===== src/rtl/fifo_wr_arbiter.sv =====
// Round-robin arbiter that shares the single write port of fifo1 between NREQ
// requesters in the wclk domain, holding each grant for up to BURST_LEN beats.
`timescale 1ns/1ps
module fifo_wr_arbiter #(
    parameter int DSIZE     = 8,
    parameter int NREQ      = 4,
    parameter int BURST_LEN = 4,
    parameter int IDW       = (NREQ > 1) ? $clog2(NREQ) : 1
) (
    input  logic                  wclk,
    input  logic                  wrst_n,
    input  logic [NREQ-1:0]       req_valid,
    input  logic [NREQ*DSIZE-1:0] req_data,
    output logic [NREQ-1:0]       req_ready,
    input  logic                  wfull,
    output logic                  winc,
    output logic [DSIZE-1:0]      wdata,
    output logic                  grant_vld,
    output logic [IDW-1:0]        grant_id
);

    localparam int            CW        = (BURST_LEN > 1) ? $clog2(BURST_LEN) : 1;
    localparam logic [CW-1:0] LAST_BEAT = CW'(BURST_LEN - 1);

    typedef enum logic {IDLE, GRANT} state_e;

    state_e          state_q, state_d;
    logic [IDW-1:0]  g_q, g_d;
    logic [IDW-1:0]  rr_ptr_q, rr_ptr_d;
    logic [CW-1:0]   beat_cnt_q, beat_cnt_d;

    logic [IDW:0]    pick_rr;
    logic [IDW:0]    pick_next;
    logic [IDW-1:0]  next_ptr;
    logic            accept;
    logic            grant_end;

    // Returns {found, index} of the first valid requester scanning from ptr.
    function automatic logic [IDW:0] pick(input logic [NREQ-1:0] v,
                                          input logic [IDW-1:0]  ptr);
        logic           found;
        logic [IDW-1:0] idx;
        int             j;
        found = 1'b0;
        idx   = '0;
        for (int k = 0; k < NREQ; k++) begin
            j = (int'(ptr) + k) % NREQ;
            if (!found && v[j]) begin
                found = 1'b1;
                idx   = IDW'(j);
            end
        end
        return {found, idx};
    endfunction

    always_comb begin
        next_ptr  = IDW'((int'(g_q) + 1) % NREQ);
        pick_rr   = pick(req_valid, rr_ptr_q);
        pick_next = pick(req_valid, next_ptr);
    end

    always_comb begin
        req_ready  = '0;
        winc       = 1'b0;
        wdata      = '0;
        accept     = 1'b0;
        grant_end  = 1'b0;
        state_d    = state_q;
        g_d        = g_q;
        rr_ptr_d   = rr_ptr_q;
        beat_cnt_d = beat_cnt_q;

        case (state_q)
            IDLE: begin
                if (pick_rr[IDW]) begin
                    state_d = GRANT;
                    g_d     = pick_rr[IDW-1:0];
                end
            end
            GRANT: begin
                accept         = req_valid[g_q] & ~wfull;
                req_ready[g_q] = accept;
                winc           = accept;
                wdata          = req_data[g_q*DSIZE +: DSIZE];
                grant_end      = ~req_valid[g_q] | (accept & (beat_cnt_q == LAST_BEAT));
                // The exiting grantee sits last in the scan from g+1, so it
                // can be re-granted only if nobody else is waiting.
                if (grant_end) begin
                    rr_ptr_d   = next_ptr;
                    beat_cnt_d = '0;
                    if (pick_next[IDW]) begin
                        g_d = pick_next[IDW-1:0];
                    end else begin
                        state_d = IDLE;
                        g_d     = '0;
                    end
                end else if (accept) begin
                    beat_cnt_d = beat_cnt_q + CW'(1);
                end
            end
        endcase
    end

    always_ff @(posedge wclk or negedge wrst_n) begin
        if (!wrst_n) begin
            state_q    <= IDLE;
            g_q        <= '0;
            rr_ptr_q   <= '0;
            beat_cnt_q <= '0;
        end else begin
            state_q    <= state_d;
            g_q        <= g_d;
            rr_ptr_q   <= rr_ptr_d;
            beat_cnt_q <= beat_cnt_d;
        end
    end

    assign grant_vld = (state_q == GRANT);
    assign grant_id  = grant_vld ? g_q : '0;

endmodule


===== config.mk =====
export PLATFORM = ihp-sg13g2
export DESIGN_NAME = fifo_wr_arbiter
export DESIGN_NICKNAME = d
export VERILOG_FILES = /design/src/rtl/fifo_wr_arbiter.sv
export SDC_FILE = /design/constraint.sdc
export NUM_CORES = 1
export LEC_CHECK = 0
export BUFFER_PORTS_ARGS = -buffer_cell sg13g2_buf_4
export CAP_MARGIN = 20
export CORE_MARGIN = 24
export CORE_UTILIZATION = 24
export DETAILED_ROUTE_END_ITERATION = 8
export PLACE_DENSITY = 0.51
export RECOVER_POWER = 50
export SLEW_MARGIN = 10
export SYNTH_ARGS = -nofsm -noshare
export SYNTH_HDL_FRONTEND = slang
export SYNTH_SLANG_ARGS = --single-unit

===== constraint.sdc =====
create_clock -name wclk -period 1.61 [get_ports wclk]
set_clock_uncertainty 0.2 [all_clocks]
set_input_delay 0.0805 -clock wclk [delete_from_list [all_inputs] [get_ports wclk]]
set_output_delay 0.0805 -clock wclk [all_outputs]
set_load 0.01 [all_outputs]

===== ihp-sg13g2_excerpts/config.mk =====
# Some lines of ihp-sg13g2/config.mk
# The design's config.mk overrides what is set with ?=.
export DONT_USE_CELLS += \
sg13g2_lgcp_1 \
sg13g2_sighold \
sg13g2_slgcp_1 \
sg13g2_dfrbp_2
export IO_PLACER_V ?= Metal2
export IO_PLACER_H ?= Metal3
export CORE_MARGIN ?= 17.5
export PLACE_DENSITY ?= 0.65
export MIN_ROUTING_LAYER    ?= Metal2
export MAX_ROUTING_LAYER    ?= Metal5

===== ihp-sg13g2_excerpts/tech.lef =====
# Some lines of ihp-sg13g2/lef/sg13g2_tech.lef
LAYER Metal2
  TYPE ROUTING ;
  DIRECTION VERTICAL ;
  PITCH 0.48 ;
  WIDTH 0.20 ;
END Metal2
LAYER Metal3
  TYPE ROUTING ;
  DIRECTION HORIZONTAL ;
  PITCH 0.42 ;
  WIDTH 0.20 ;
END Metal3
LAYER Metal4
  TYPE ROUTING ;
  DIRECTION VERTICAL ;
  PITCH 0.48 ;
  WIDTH 0.20 ;
END Metal4
LAYER Metal5
  TYPE ROUTING ;
  DIRECTION HORIZONTAL ;
  PITCH 0.42 ;
  WIDTH 0.20 ;
END Metal5
# Some lines of ihp-sg13g2/lef/sg13g2_stdcell.lef
SITE CoreSite
  CLASS CORE ;
  SIZE 0.48 BY 3.78 ;
END CoreSite

===== ihp-sg13g2_excerpts/setRC.tcl =====
# Some lines of ihp-sg13g2/setRC.tcl
# kohm/um and pF/um, for estimates until the routed wires are extracted.
set_layer_rc -layer Metal2 -resistance 2.53519E-03 -capacitance 1.69121E-04
set_layer_rc -layer Metal3 -resistance 1.54329E-03 -capacitance 1.82832E-04
set_layer_rc -layer Metal4 -resistance 6.31424E-04 -capacitance 1.66454E-04
set_layer_rc -layer Metal5 -resistance 6.84051E-04 -capacitance 8.57431E-05
set_wire_rc -signal -resistance 2.07259E-03 -capacitance 1.73072E-04
set_wire_rc -clock -resistance 2.48603E-03 -capacitance 1.44812E-04

===== ihp-sg13g2_excerpts/cells.lib =====
/* Parts of the Liberty data used for synthesis and timing (excerpt, values as in the source). It
   holds, for a selection of cell families, the type with the most instances after synthesis of run
   1. It also covers part of the worst setup path after layout of run 1. Some of that path's arcs
   have their delay table, with only the index points near the path's slews and loads. Of an arc's
   conditions, only those that set its delay on the path are kept. The other tables are samples, cut
   to their first index points. Everything else is left out. */
/* ihp-sg13g2/lib/sg13g2_stdcell_typ_1p20V_25C.lib */
library (sg13g2_stdcell_typ_1p20V_25C) {
  delay_model : table_lookup;
  capacitive_load_unit (1,pf);
  leakage_power_unit : "1pW";
  time_unit : "1ns";
  voltage_unit : "1V";
  nom_temperature : 25;
  nom_voltage : 1.2;
  operating_conditions (sg13g2_stdcell_typ_1p20V_25C) {
    process : 1;
    temperature : 25;
    voltage : 1.2;
  }
  power_lut_template (POWER_7x7ds1) {
    variable_1 : input_transition_time;
    variable_2 : total_output_net_capacitance;
  }
  lu_table_template (TIMING_DELAY_7x7ds1) {
    variable_1 : input_net_transition;
    variable_2 : total_output_net_capacitance;
  }
  cell (sg13g2_a21oi_1) {
    area : 9.072;
    cell_leakage_power : 114.477;
    pin (Y) {
      direction : "output";
      function : "!((A1*A2)+B1)";
    }
    pin (A1) {
      direction : "input";
      capacitance : 0.00301392;
    }
    pin (A2) {
      direction : "input";
      capacitance : 0.00304949;
    }
    pin (B1) {
      direction : "input";
      capacitance : 0.00287829;
    }
  }
  cell (sg13g2_and2_1) {
    area : 9.072;
    cell_leakage_power : 137.61;
    pin (X) {
      direction : "output";
      function : "(A*B)";
      timing () {
        related_pin : "B";
        timing_sense : positive_unate;
        timing_type : combinational;
        cell_fall (TIMING_DELAY_7x7ds1) {
          index_1 ("0.0186, 0.0966");
          index_2 ("0.001, 0.0234, 0.039");
          values ( \
            "0.0614448, 0.117965, 0.153018", \
            "0.0973659, 0.155017, 0.190214" \
          );
        }
      }
    }
    pin (A) {
      direction : "input";
      capacitance : 0.00254256;
    }
    pin (B) {
      direction : "input";
      capacitance : 0.00253612;
    }
  }
  cell (sg13g2_buf_2) {
    area : 9.072;
    pin (X) {
      direction : "output";
      function : "A";
      timing () {
        related_pin : "A";
        timing_sense : positive_unate;
        timing_type : combinational;
        cell_rise (TIMING_DELAY_7x7ds1) {
          index_1 ("0.0186, 0.0966, 0.174");
          index_2 ("0.078, 0.1296");
          values ( \
            "0.169967, 0.241918", \
            "0.20844, 0.280341", \
            "0.234213, 0.306203" \
          );
        }
      }
    }
    pin (A) {
      direction : "input";
      capacitance : 0.00261926;
    }
  }
  cell (sg13g2_buf_4) {
    area : 14.5152;
    pin (X) {
      direction : "output";
      function : "A";
      timing () {
        related_pin : "A";
        timing_sense : positive_unate;
        timing_type : combinational;
        cell_fall (TIMING_DELAY_7x7ds1) {
          index_1 ("0.0186, 0.0966");
          index_2 ("0.001, 0.0936");
          values ( \
            "0.0624446, 0.126646", \
            "0.0998451, 0.165055" \
          );
        }
      }
    }
    pin (A) {
      direction : "input";
      capacitance : 0.00370215;
    }
  }
  cell (sg13g2_dfrbpq_1) {
    area : 48.9888;
    cell_leakage_power : 510.516;
    pin (Q) {
      direction : "output";
      function : "IQ";
      timing () {
        related_pin : "CLK";
        timing_sense : non_unate;
        timing_type : rising_edge;
        cell_rise (TIMING_DELAY_7x7ds1) {
          index_1 ("0.0186, 0.0966");
          index_2 ("0.0234, 0.039");
          values ( \
            "0.221556, 0.264872", \
            "0.259702, 0.303134" \
          );
        }
      }
    }
    pin (CLK) {
      direction : "input";
      capacitance : 0.00276968;
    }
    pin (D) {
      direction : "input";
      capacitance : 0.00141962;
    }
    pin (RESET_B) {
      direction : "input";
      capacitance : 0.00508666;
    }
    ff (IQ,IQN) {
      clear : "RESET_B'";
      clocked_on : "CLK";
      next_state : "D";
    }
  }
  cell (sg13g2_mux4_1) {
    area : 38.1024;
    cell_leakage_power : 464.975;
    pin (X) {
      direction : "output";
      function : "(A0*(!S0*!S1))+(A1*(S0*!S1))+(A2*(!S0*S1))+(A3*(S0*S1))";
      timing () {
        related_pin : "S0";
        timing_sense : negative_unate;
        timing_type : combinational;
        when : "(A2 * !A3 * S1)";
        cell_fall (TIMING_DELAY_7x7ds1) {
          index_1 ("0.0966, 0.174, 0.3294");
          index_2 ("0.001, 0.0234");
          values ( \
            "0.234428, 0.315231", \
            "0.259685, 0.3404", \
            "0.296848, 0.377372" \
          );
        }
      }
      internal_power () {
        related_pin : "S1";
        rise_power (POWER_7x7ds1) {
          index_1 ("0.0186, 0.0966");
          index_2 ("0.001, 0.0234");
          values ( \
            "0.00743647, 0.00773567", \
            "0.00772987, 0.00809227" \
          );
        }
      }
    }
    pin (A0) {
      direction : "input";
      capacitance : 0.0027824;
    }
    pin (A1) {
      direction : "input";
      capacitance : 0.00275974;
    }
    pin (A2) {
      direction : "input";
      capacitance : 0.00278105;
    }
    pin (A3) {
      direction : "input";
      capacitance : 0.00284281;
    }
    pin (S0) {
      direction : "input";
      capacitance : 0.00824878;
    }
    pin (S1) {
      direction : "input";
      capacitance : 0.00501805;
    }
  }
  cell (sg13g2_o21ai_1) {
    area : 9.072;
    cell_leakage_power : 126.64;
    pin (Y) {
      direction : "output";
      function : "!((A1+A2)*B1)";
    }
    pin (A1) {
      direction : "input";
      capacitance : 0.00337155;
    }
    pin (A2) {
      direction : "input";
      capacitance : 0.0033406;
    }
    pin (B1) {
      direction : "input";
      capacitance : 0.00320963;
    }
  }
}

# Word level (Yosys, flattened, before mapping)
# Index checks and enable logic that the tools add are counted.
[word_totals]
elab_cells = 118
register_bits = 7
[op_classes]
reduce_logical = 23
mux = 56
n_eq_ne = 3
bitwise_logic = 13
n_shift = 1
add_sub_neg = 8
magnitude_cmp = 10
[op_table]
columns = ["op", "n"]
rows = [
  ["indexed part select 32 x 6 -> 8 bit", 1],
  ["two-way mux 1 bit", 28],
  ["two-way mux 2 bit", 14],
  ["less-than comparator 3 x 4 -> 1 bit, second input constant", 6],
  ["binary-select mux 1 bit (select 2 bit)", 9],
  ["OR reduction 2 bit", 6],
  ["less-than comparator 2 x 3 -> 1 bit, second input constant", 3],
  ["adder 2 x 1 -> 2 bit, second input constant", 4],
  ["adder 2 bit, second input constant", 4],
  ["two-way mux 8 bit", 1],
  ["logical AND 1 bit", 7],
  ["bitwise AND 1 bit, first input constant", 6],
  ["zero test 1 bit", 6],
  ["AND reduction 2 bit", 3],
  ["bitwise AND 4 bit", 1],
  ["two-way mux 4 bit", 1],
  ["case mux 2 bit (2 select lines)", 1],
  ["NOT 1 bit", 3],
  ["bitwise AND 1 bit", 2],
  ["demux 1 bit (select 2 bit)", 1],
  ["equality test 2 bit, second input constant", 1],
  ["greater-or-equal comparator 2 x 1 -> 1 bit, second input constant", 1],
  ["inequality test 2 x 1 -> 1 bit, second input constant", 1],
  ["inequality test 2 bit, second input constant", 1],
  ["3 further kinds", 3],
]

# Longest topological paths before layout
# Gate-level depths: netlist of run 1.
[depth]
word_depth = 18
ltp_mapped = 7
ltp_nobuf = 6

# Least setup slack after synthesis of run 1
# OpenSTA, ideal clock, no wires.
[synth_path]
path_type = "register -> register"
startpoint = "register g_q[0]"
endpoint = "register g_q[0]"
arrival_ps = 875
n_path_buf = 1
path_stages_with_launch = 8
path_slack_ps = 412
cell_sequence = "dfrbpq_1 > buf_8 > nor2b_1 > o21ai_1 > o21ai_1 > a21oi_1 > a22oi_1 > mux2_1"
[synth_between]
elab_chain_len = 16
[synth_rtl]
columns = ["item", "line_no", "rtl"]
rows = [
  ["from (decl)", "28", "logic [IDW-1:0] g_q, g_d;"],
  ["from (signal assigned)", "112", "g_q <= g_d;"],
  ["adder 2 x 1 -> 2 bit", "57", "next_ptr = IDW'((int'(g_q) + 1) % NREQ);"],
  ["adder 2 x 1 -> 2 bit / binary-select mux 1 bit (select 2 bit) (equally long branches)", "47, 48", ""],
  ["binary-select mux 1 bit (select 2 bit) / two-way mux 1 bit (equally long branches)", "48", "if (!found && v[j]) begin"],
  ["two-way mux 1 bit (not written as such)", "48", ""],
  ["two-way mux 1 bit (not written as such) / zero test 1 bit (equally long branches)", "48", ""],
  ["logical AND 1 bit", "48", ""],
  ["two-way mux 1 bit", "48", ""],
  ["zero test 1 bit", "48", ""],
  ["logical AND 1 bit", "48", ""],
  ["two-way mux 1 bit", "48", ""],
  ["zero test 1 bit", "48", ""],
  ["logical AND 1 bit", "48", ""],
  ["two-way mux 2 bit / two-way mux 1 bit (equally long branches)", "48", ""],
  ["two-way mux 2 bit", "91", "if (pick_next[IDW]) begin"],
  ["two-way mux 2 bit", "88", "if (grant_end) begin"],
  ["case mux 2 bit (2 select lines)", "73", "case (state_q)"],
]
# Several ways; a longest one is shown, not always the timed one. The select of a mux whose other input is x is not followed.
# A chain may end at the register's enable or synchronous reset.

# Worst setup path after layout of run 1
[layout_path]
startpoint = "register g_q[1]"
endpoint = "output port wdata[0]"
[layout_between]
elab_chain_len = 2
[layout_rtl]
columns = ["item", "line_no", "rtl"]
rows = [
  ["indexed part select 32 x 6 -> 8 bit", "84", "wdata = req_data[g_q*DSIZE +: DSIZE];"],
  ["two-way mux 8 bit", "73", ""],
  ["to (decl)", "17", "output logic [DSIZE-1:0] wdata,"],
]
# Every way passes these cells.

# Use of the excerpt's cells after synthesis of run 1
[synth_cells_by_type]
columns = ["cell_type", "n", "total_area_um2"]
rows = [
  ["o21ai_1", 11, 99.8],
  ["and2_1", 10, 90.7],
  ["mux4_1", 9, 342.9],
  ["dfrbpq_1", 7, 342.9],
  ["a21oi_1", 7, 63.5],
  ["buf_4", 2, 29.0],
  ["buf_2", 1, 9.1],
  ["types not in the excerpt (19)", 63, 663.9],
  ["all cells", 110, 1641.9],
]

# Cell delays on the worst setup path of the routed design of run 1
# Loads are pin plus wire capacitance. Wire resistance can move a delay away from a plain table lookup.
[layout_launch]
path_type = "register -> output"
launch_clock_arrival_ns = 0.1601
[layout_arcs]
columns = ["cell_type", "arc", "edge_in_out", "input_wire_delay_ns", "input_slew_ns", "fanout", "load_cap_pF", "arc_delay_ns"]
rows = [
  ["dfrbpq_1", "CLK to Q", "rise to rise", 0.0000, 0.0336, 8, 0.0344, 0.2592],
  ["buf_2", "A to X", "rise to rise", 0.0002, 0.1448, 8, 0.0930, 0.2445],
  ["mux4_1", "S0 to X", "rise to fall", 0.0008, 0.1950, 1, 0.0048, 0.2784],
  ["and2_1", "B to X", "fall to fall", 0.0000, 0.0452, 1, 0.0048, 0.0833],
  ["buf_4", "A to X", "fall to fall", 0.0000, 0.0277, 1, 0.0150, 0.0765],
]
[layout_path_end]
arrival_ns = 1.1034
t_required_ns = 1.3295
path_slack_ns = 0.2261

==> results of run 1 <==
-- cell type report --
class | instances | share of cell area
clock buffers | 3 | 0.0179
repair buffers | 67 | 0.356
flip-flops and latches | 7 | 0.141
clock inverters | 1 | 0.00224
multi-input cells | 88 | 0.467
inverters | 7 | 0.0157
-- tightest hold or removal path, delay by kind of cell --
family | cells | cell delay [ns]
simple gates | 2 | 0.15
buf+inv | 1 | 0.09
-- registers in the layout, indices dropped and copies added, names as in the netlist --
signal / count
g_q: 2
rr_ptr_q: 2
grant_vld: 1
beat_cnt_q: 2
-- routing by layer --
metal / global-route usage / vias to the layer above / part of all wire
Metal5: 0 / - / 0
Metal4: 0 / 0 / 0.012
Metal3: 0.0753 / 20 / 0.53
Metal2: 0.0918 / 494 / 0.46
Metal1: - / 539 / -
-- how the worst min path moves through the flow --
stage                     cells after the start           from             to  slack (ns)
after global placement                        1  beat_cnt_q[1]  beat_cnt_q[1]        0.07
after detailed placement                      1  beat_cnt_q[1]  beat_cnt_q[1]        0.08
after CTS                                     3   req_valid[0]      grant_vld        0.04
final                                         3   req_valid[0]      grant_vld        0.03
after global routing                          3   req_valid[0]      grant_vld        0.05
after floorplan                               0         wrst_n  beat_cnt_q[0]       -0.02
-- per-stage QoR --
stage,utilization,power (mW),instances,setup slack [ns],area (sq um)
3_3_place_gp,0.365,1.39,168,0.314,2390
4_1_cts,0.375,1.51,173,0.204,2460
2_1_floorplan,-,1.08,110,0.412,1640
6_report,0.371,1.48,173,0.226,2430
3_5_place_dp,0.365,1.39,168,0.292,2390
5_1_grt,0.371,1.58,173,0.129,2430
-- cell usage in the layout (no fill, tap or decap), drive strengths merged, types with 5 or more instances in the layout --
cell type,instances
dfrbpq,7
nand2,6
nor2,6
a21oi,7
o21ai,11
and2,11
dlygate4sd2,5
mux4,9
inv,8
mux2,6
buf,64
-- power by group through the flow --
| stage | Clock [mW] | Combinational [mW] | Sequential [mW] |
|---|---|---|---|
| 2_1_floorplan | 0 | 0.698 | 0.378 |
| 3_3_place_gp | 0 | 0.991 | 0.397 |
| 3_5_place_dp | 0 | 0.994 | 0.400 |
| 4_1_cts | 0.112 | 1.00 | 0.397 |
| 5_1_grt | 0.119 | 1.06 | 0.407 |
| 6_report | 0.111 | 0.976 | 0.397 |
-- repair_timing --
action | CTS | global route
setup endpoints to repair | 0 | 0
hold buffers | 1 | 0
gates resized for setup | 0 | 0
endpoints found under the hold margin | 7 | 0
-- cell families (layout without fill, tap and decap cells) --
group | count (synthesis) | after routing | share of synthesized area
multiplexers | 15 | 15 | 0.275
XOR/XNOR | 1 | 1 | 0.00884
flip-flops | 7 | 7 | 0.209
AO/OA/AOI/OAI | 27 | 27 | 0.167
AND/OR/NAND/NOR | 45 | 45 | 0.242
buffers and inverters | 15 | 78 | 0.0984
==> impl_metrics.env, run 1 <==
export IMPL_status="finished, final reports clean"
export IMPL_grt_usage=0.0414
export IMPL_cts_max_path_buffers=2
export IMPL_avgSynthCellArea_sq_um=14.9
export IMPL_htree_levels=1
export IMPL_max_freq_ghz=0.723
export IMPL_leakagePower_nw=272
export IMPL_peakVddDrop_mv=3.26
export IMPL_endpoint_kind="output port"
export IMPL_drv_cap=0
export IMPL_critPathMaxFanout=8
export IMPL_ys_warn_count=1
export IMPL_cts_tree="done"
export IMPL_fin_nets=213
export IMPL_ys_ff_latch=7
export IMPL_r2r_cells=7
export IMPL_dr_pass1_iters=4
export IMPL_row_count=21
export IMPL_die_width_microns=131
export IMPL_yosysMostFrequentCell="o21ai_1"
export IMPL_netlist_area_sq_um=1640
export IMPL_timing_final_hold_violations=0
export IMPL_overflow=0
export IMPL_drv_slew=0
export IMPL_gp_congestion=0.612
export IMPL_p_int_mw=0.997
export IMPL_synth_top_area_cell="dfrbpq_1"
export IMPL_pwr_share_seq=0.268
export IMPL_grt_pass1_vias=1095
export IMPL_clkPwrFrac=0.075
export IMPL_first_iter_violations=41
export IMPL_clkLatencyLatePin_ns=0.16
export IMPL_cts_reportedPaths_clkPinSlew_ns=0.03
export IMPL_antenna_found_initial=0
export IMPL_wirelength_mm=5.24
export IMPL_ios=55
export IMPL_regArea_sq_um=343
export IMPL_fp_dieArea_sq_um=17100
export IMPL_cts_sink_count=7
export IMPL_multiInputGateArea_sq_um=1140
export IMPL_setup_worst_path_end="wdata[0]"
export IMPL_yosysSeqAreaShare=0.209
export IMPL_r2r_start="g_q[0]"
export IMPL_setup_tns_ns=0
export IMPL_hold_path_class="in -> reg"
export IMPL_start_kind="flop"
export IMPL_initial_utilization=0.251
export IMPL_crit_buf_inv=2
export IMPL_coreArea_sq_um=6550
export IMPL_setup_viol=0
export IMPL_critPathTopFamily="buffers and inverters"
export IMPL_p_sw_frac=0.328
export IMPL_cp_startpoint="g_q[1]"
export IMPL_syn_to_final_growth_pct=48.2
export IMPL_cp_arrival_ns=1.10
export IMPL_criticalPathCategory="reg -> out"
export IMPL_route_metal3_wl_mm=2.78
export IMPL_synth_fp_nets=149
export IMPL_r2r_slack_ns=0.27
export IMPL_die_height_microns=131
export IMPL_power_density_nw_per_um2=610
export IMPL_cts_buffers=3
export IMPL_ys_top_cells_by_count="o21ai_1 (11), and2_1 (10), mux4_1 (9)"
export IMPL_r2r_end="g_q[0]"
export IMPL_fin_crit_ns=1.38
export IMPL_max_slew_margin=0.906
export IMPL_wire_per_inst_microns=30.3
export IMPL_synth_ff_type="dfrbpq_1"
export IMPL_taps=0
export IMPL_path_cells="buf_2, mux4_1, and2_1, buf_4"
export IMPL_syn_inst=110
export IMPL_numPortBuffers=54
export IMPL_switching_power_mw=0.487
export IMPL_fillers=438
export IMPL_hold_slack_ns=0.0338
export IMPL_metal4_length_microns=62
export IMPL_required_ns=1.33
export IMPL_finalCritPeriodShare=0.860
export IMPL_critPathMaxStageDelay_ns=0.28
export IMPL_grt_pass1_wl_mm=7.88
export IMPL_crit_cells=4
export IMPL_synth_top_area_frac=0.209
export IMPL_tightest_slew_ns=0.236
export IMPL_clock_root_buffer="buf_4"
export IMPL_cp_slowest_cell="mux4_1"
export IMPL_cts_setup_buffers=0
export IMPL_synth_cell_type_count=26
export IMPL_dpl_hpwl_mm=4.61
export IMPL_dr_total_vias=1053
export IMPL_drv_fanout=0
export IMPL_num_antenna_cells=0
export IMPL_combPwrFrac=0.658
export IMPL_drc=0
export IMPL_vias_per_cell=6.09
export IMPL_rsz0062_at_grt="false"
export IMPL_synth_area_top_cells="dfrbpq_1 (21%), mux4_1 (21%), mux2_1 (6.6%)"
export IMPL_wl_metal2_mm=2.40
export IMPL_grt_max_degree=9
export IMPL_drtAntennaViolNets=0
export IMPL_drive_gt1_frac=0.289
Power figures use the tool's default switching activity.
==> inputs of run 2 (changes only) <==
--- a/config.mk
+++ b/config.mk
@@ -7,10 +7,12 @@
 export LEC_CHECK = 0
 export BUFFER_PORTS_ARGS = -buffer_cell sg13g2_buf_4
 export CAP_MARGIN = 20
+export CELL_PAD_IN_SITES_DETAIL_PLACEMENT = 0
+export CELL_PAD_IN_SITES_GLOBAL_PLACEMENT = 2
 export CORE_MARGIN = 24
 export CORE_UTILIZATION = 24
 export DETAILED_ROUTE_END_ITERATION = 8
-export PLACE_DENSITY = 0.51
+export PLACE_DENSITY = 0.77
 export RECOVER_POWER = 50
 export SLEW_MARGIN = 10
 export SYNTH_ARGS = -nofsm -noshare
==> impl_metrics.env, run 2 (synthesis gave the netlist of run 1 again) <==
export IMPL_status="finished, final reports clean"
export IMPL_max_slew_margin=0.897
export IMPL_tightest_slew_ns=0.258
export IMPL_endpoint_kind="flop"
export IMPL_fin_crit_ns=1.49
export IMPL_criticalPathCategory="reg -> reg"
export IMPL_pwr_share_seq=0.265
export IMPL_cts_tree="done"
export IMPL_gp_congestion=0.608
export IMPL_fillers=438
export IMPL_clkPwrFrac=0.075
export IMPL_drive_gt1_frac=0.283
export IMPL_p_sw_frac=0.329
export IMPL_drtAntennaViolNets=0
export IMPL_leakagePower_nw=273
export IMPL_r2r_end="g_q[0]"
export IMPL_p_total_mw=1.47
export IMPL_max_freq_ghz=0.672
export IMPL_cts_max_path_buffers=2
export IMPL_die_height_microns=131
export IMPL_rsz0062_at_grt="false"
export IMPL_drc=0
export IMPL_cts_reportedPaths_clkPinSlew_ns=0.03
export IMPL_dr_total_vias=1027
export IMPL_cts_resized=0
export IMPL_required_ns=1.45
export IMPL_overflow=0
export IMPL_clock_root_buffer="buf_4"
export IMPL_grt_pass1_wl_mm=7.93
export IMPL_route_metal3_wl_mm=2.86
export IMPL_layout_common_cells="buf_4 (49), buf_1 (16), and2_1 (11), o21ai_1 (11), mux4_1 (9)"
export IMPL_r2r_cells=7
export IMPL_die_width_microns=131
export IMPL_numPortBuffers=54
export IMPL_initial_utilization=0.251
export IMPL_vias_per_cell=5.94
export IMPL_layout_commonest_cell="buf_4"
export IMPL_combPwrFrac=0.659
export IMPL_dr_pass1_iters=4
export IMPL_clkLatencyLatePin_ns=0.16
export IMPL_p_int_mw=0.989
export IMPL_setup_tns_ns=0
export IMPL_r2r_start="g_q[0]"
export IMPL_peakVddDrop_mv=3.11
export IMPL_dpl_hpwl_mm=4.70
export IMPL_coreArea_sq_um=6550
export IMPL_r2r_slack_ns=0.12
export IMPL_setup_viol=0
export IMPL_wire_per_inst_microns=30.5
export IMPL_fin_nets=213
export IMPL_wl_metal2_mm=2.36
export IMPL_top_regs="beat_cnt_q (2), g_q (2), rr_ptr_q (2)"
export IMPL_cts_sink_count=7
export IMPL_hold_path_class="in -> reg"
export IMPL_fp_dieArea_sq_um=17100
export IMPL_drv_slew=0
export IMPL_drv_cap=0
export IMPL_timing_final_hold_violations=0
export IMPL_num_antenna_cells=0
export IMPL_htree_levels=1
export IMPL_hold_start="req_valid[1]"
export IMPL_wirelength_mm=5.29
export IMPL_row_count=21
export IMPL_switching_power_mw=0.486
export IMPL_hold_depth=3
export IMPL_taps=0
export IMPL_finalCritPeriodShare=0.924
export IMPL_metal4_length_microns=61
export IMPL_cts_buffers=3
export IMPL_grt_max_degree=9
export IMPL_critPathMaxFanout=8
export IMPL_cp_arrival_ns=1.33
export IMPL_ios=55
export IMPL_first_iter_violations=71
export IMPL_grt_usage=0.0412
export IMPL_grt_pass1_vias=1070
export IMPL_syn_to_final_growth_pct=47.6
export IMPL_drv_fanout=0
export IMPL_holdPathEnd="grant_vld"
export IMPL_start_kind="flop"
export IMPL_power_density_nw_per_um2=608
export IMPL_antenna_found_initial=0
==> run 2: area by class of cell <==
type / count / area [sq um] / share of cell area
Multi-Input combinational cell: 88 / 1140 / 0.469
Timing Repair Buffer: 67 / 858 / 0.354
Sequential cell: 7 / 343 / 0.141
Clock buffer: 3 / 43.5 / 0.0180
Inverter: 7 / 38.1 / 0.0157
Clock inverter: 1 / 5.44 / 0.00225
==> run 2: metrics by stage <==
stage / instance area [sq um] / hold slack [ns] / utilization / cells / setup slack, ns
5_1_grt: 2420 / 0.0600 / 0.370 / 173 / 0.0588
6_report: 2420 / 0.0353 / 0.370 / 173 / 0.122
3_5_place_dp: 2390 / 0.0752 / 0.365 / 168 / 0.162
4_1_cts: 2450 / 0.0341 / 0.375 / 173 / 0.152
3_3_place_gp: 2390 / 0.0752 / 0.365 / 168 / 0.236
2_1_floorplan: 1640 / -0.0225 / - / 110 / 0.412
==> run 2: per-layer routing <==
layer,vias up,track usage,part of all wire
Metal2,464,0.0921,0.45
Metal5,-,0,0
Metal3,17,0.0743,0.54
Metal4,0,0,0.012
Metal1,546,-,-
==> run 2: worst max path at each step <==
stage / start / to / slack, ns / depth (start not counted)
after global placement: g_q[0] / g_q[0] / 0.24 / 7
after CTS: g_q[0] / g_q[0] / 0.15 / 7
after global routing: g_q[0] / g_q[0] / 0.06 / 7
after floorplan: g_q[0] / g_q[0] / 0.41 / 7
final: g_q[0] / g_q[0] / 0.12 / 7
after detailed placement: g_q[0] / g_q[0] / 0.16 / 7
==> run 2: power groups by stage <==
stage                     sequential [mW]  clock (mW)  combinational [mW]
after CTS                           0.392       0.113                1.00
after global routing                0.401       0.123                1.06
after global placement              0.390           0               0.998
after floorplan                     0.378           0               0.698
after detailed placement            0.392           0                1.00
final                               0.391       0.111               0.972
==> run 2: repair_timing <==
item                                    4_1_cts  5_1_grt
hold endpoints to repair                      7        0
hold buffers                                  1        0
endpoints found under the setup margin        0        0
setup buffers                                 0        0
==> run 2: worst max-delay path, cell delays in order, from the launching register on <==
cell and delay, ns:
dfrbpq_1 0.26, buf_1 0.20, nor2b_1 0.19, o21ai_1 0.08, o21ai_1 0.10, a21oi_1 0.07
a22oi_1 0.10, mux2_1 0.17
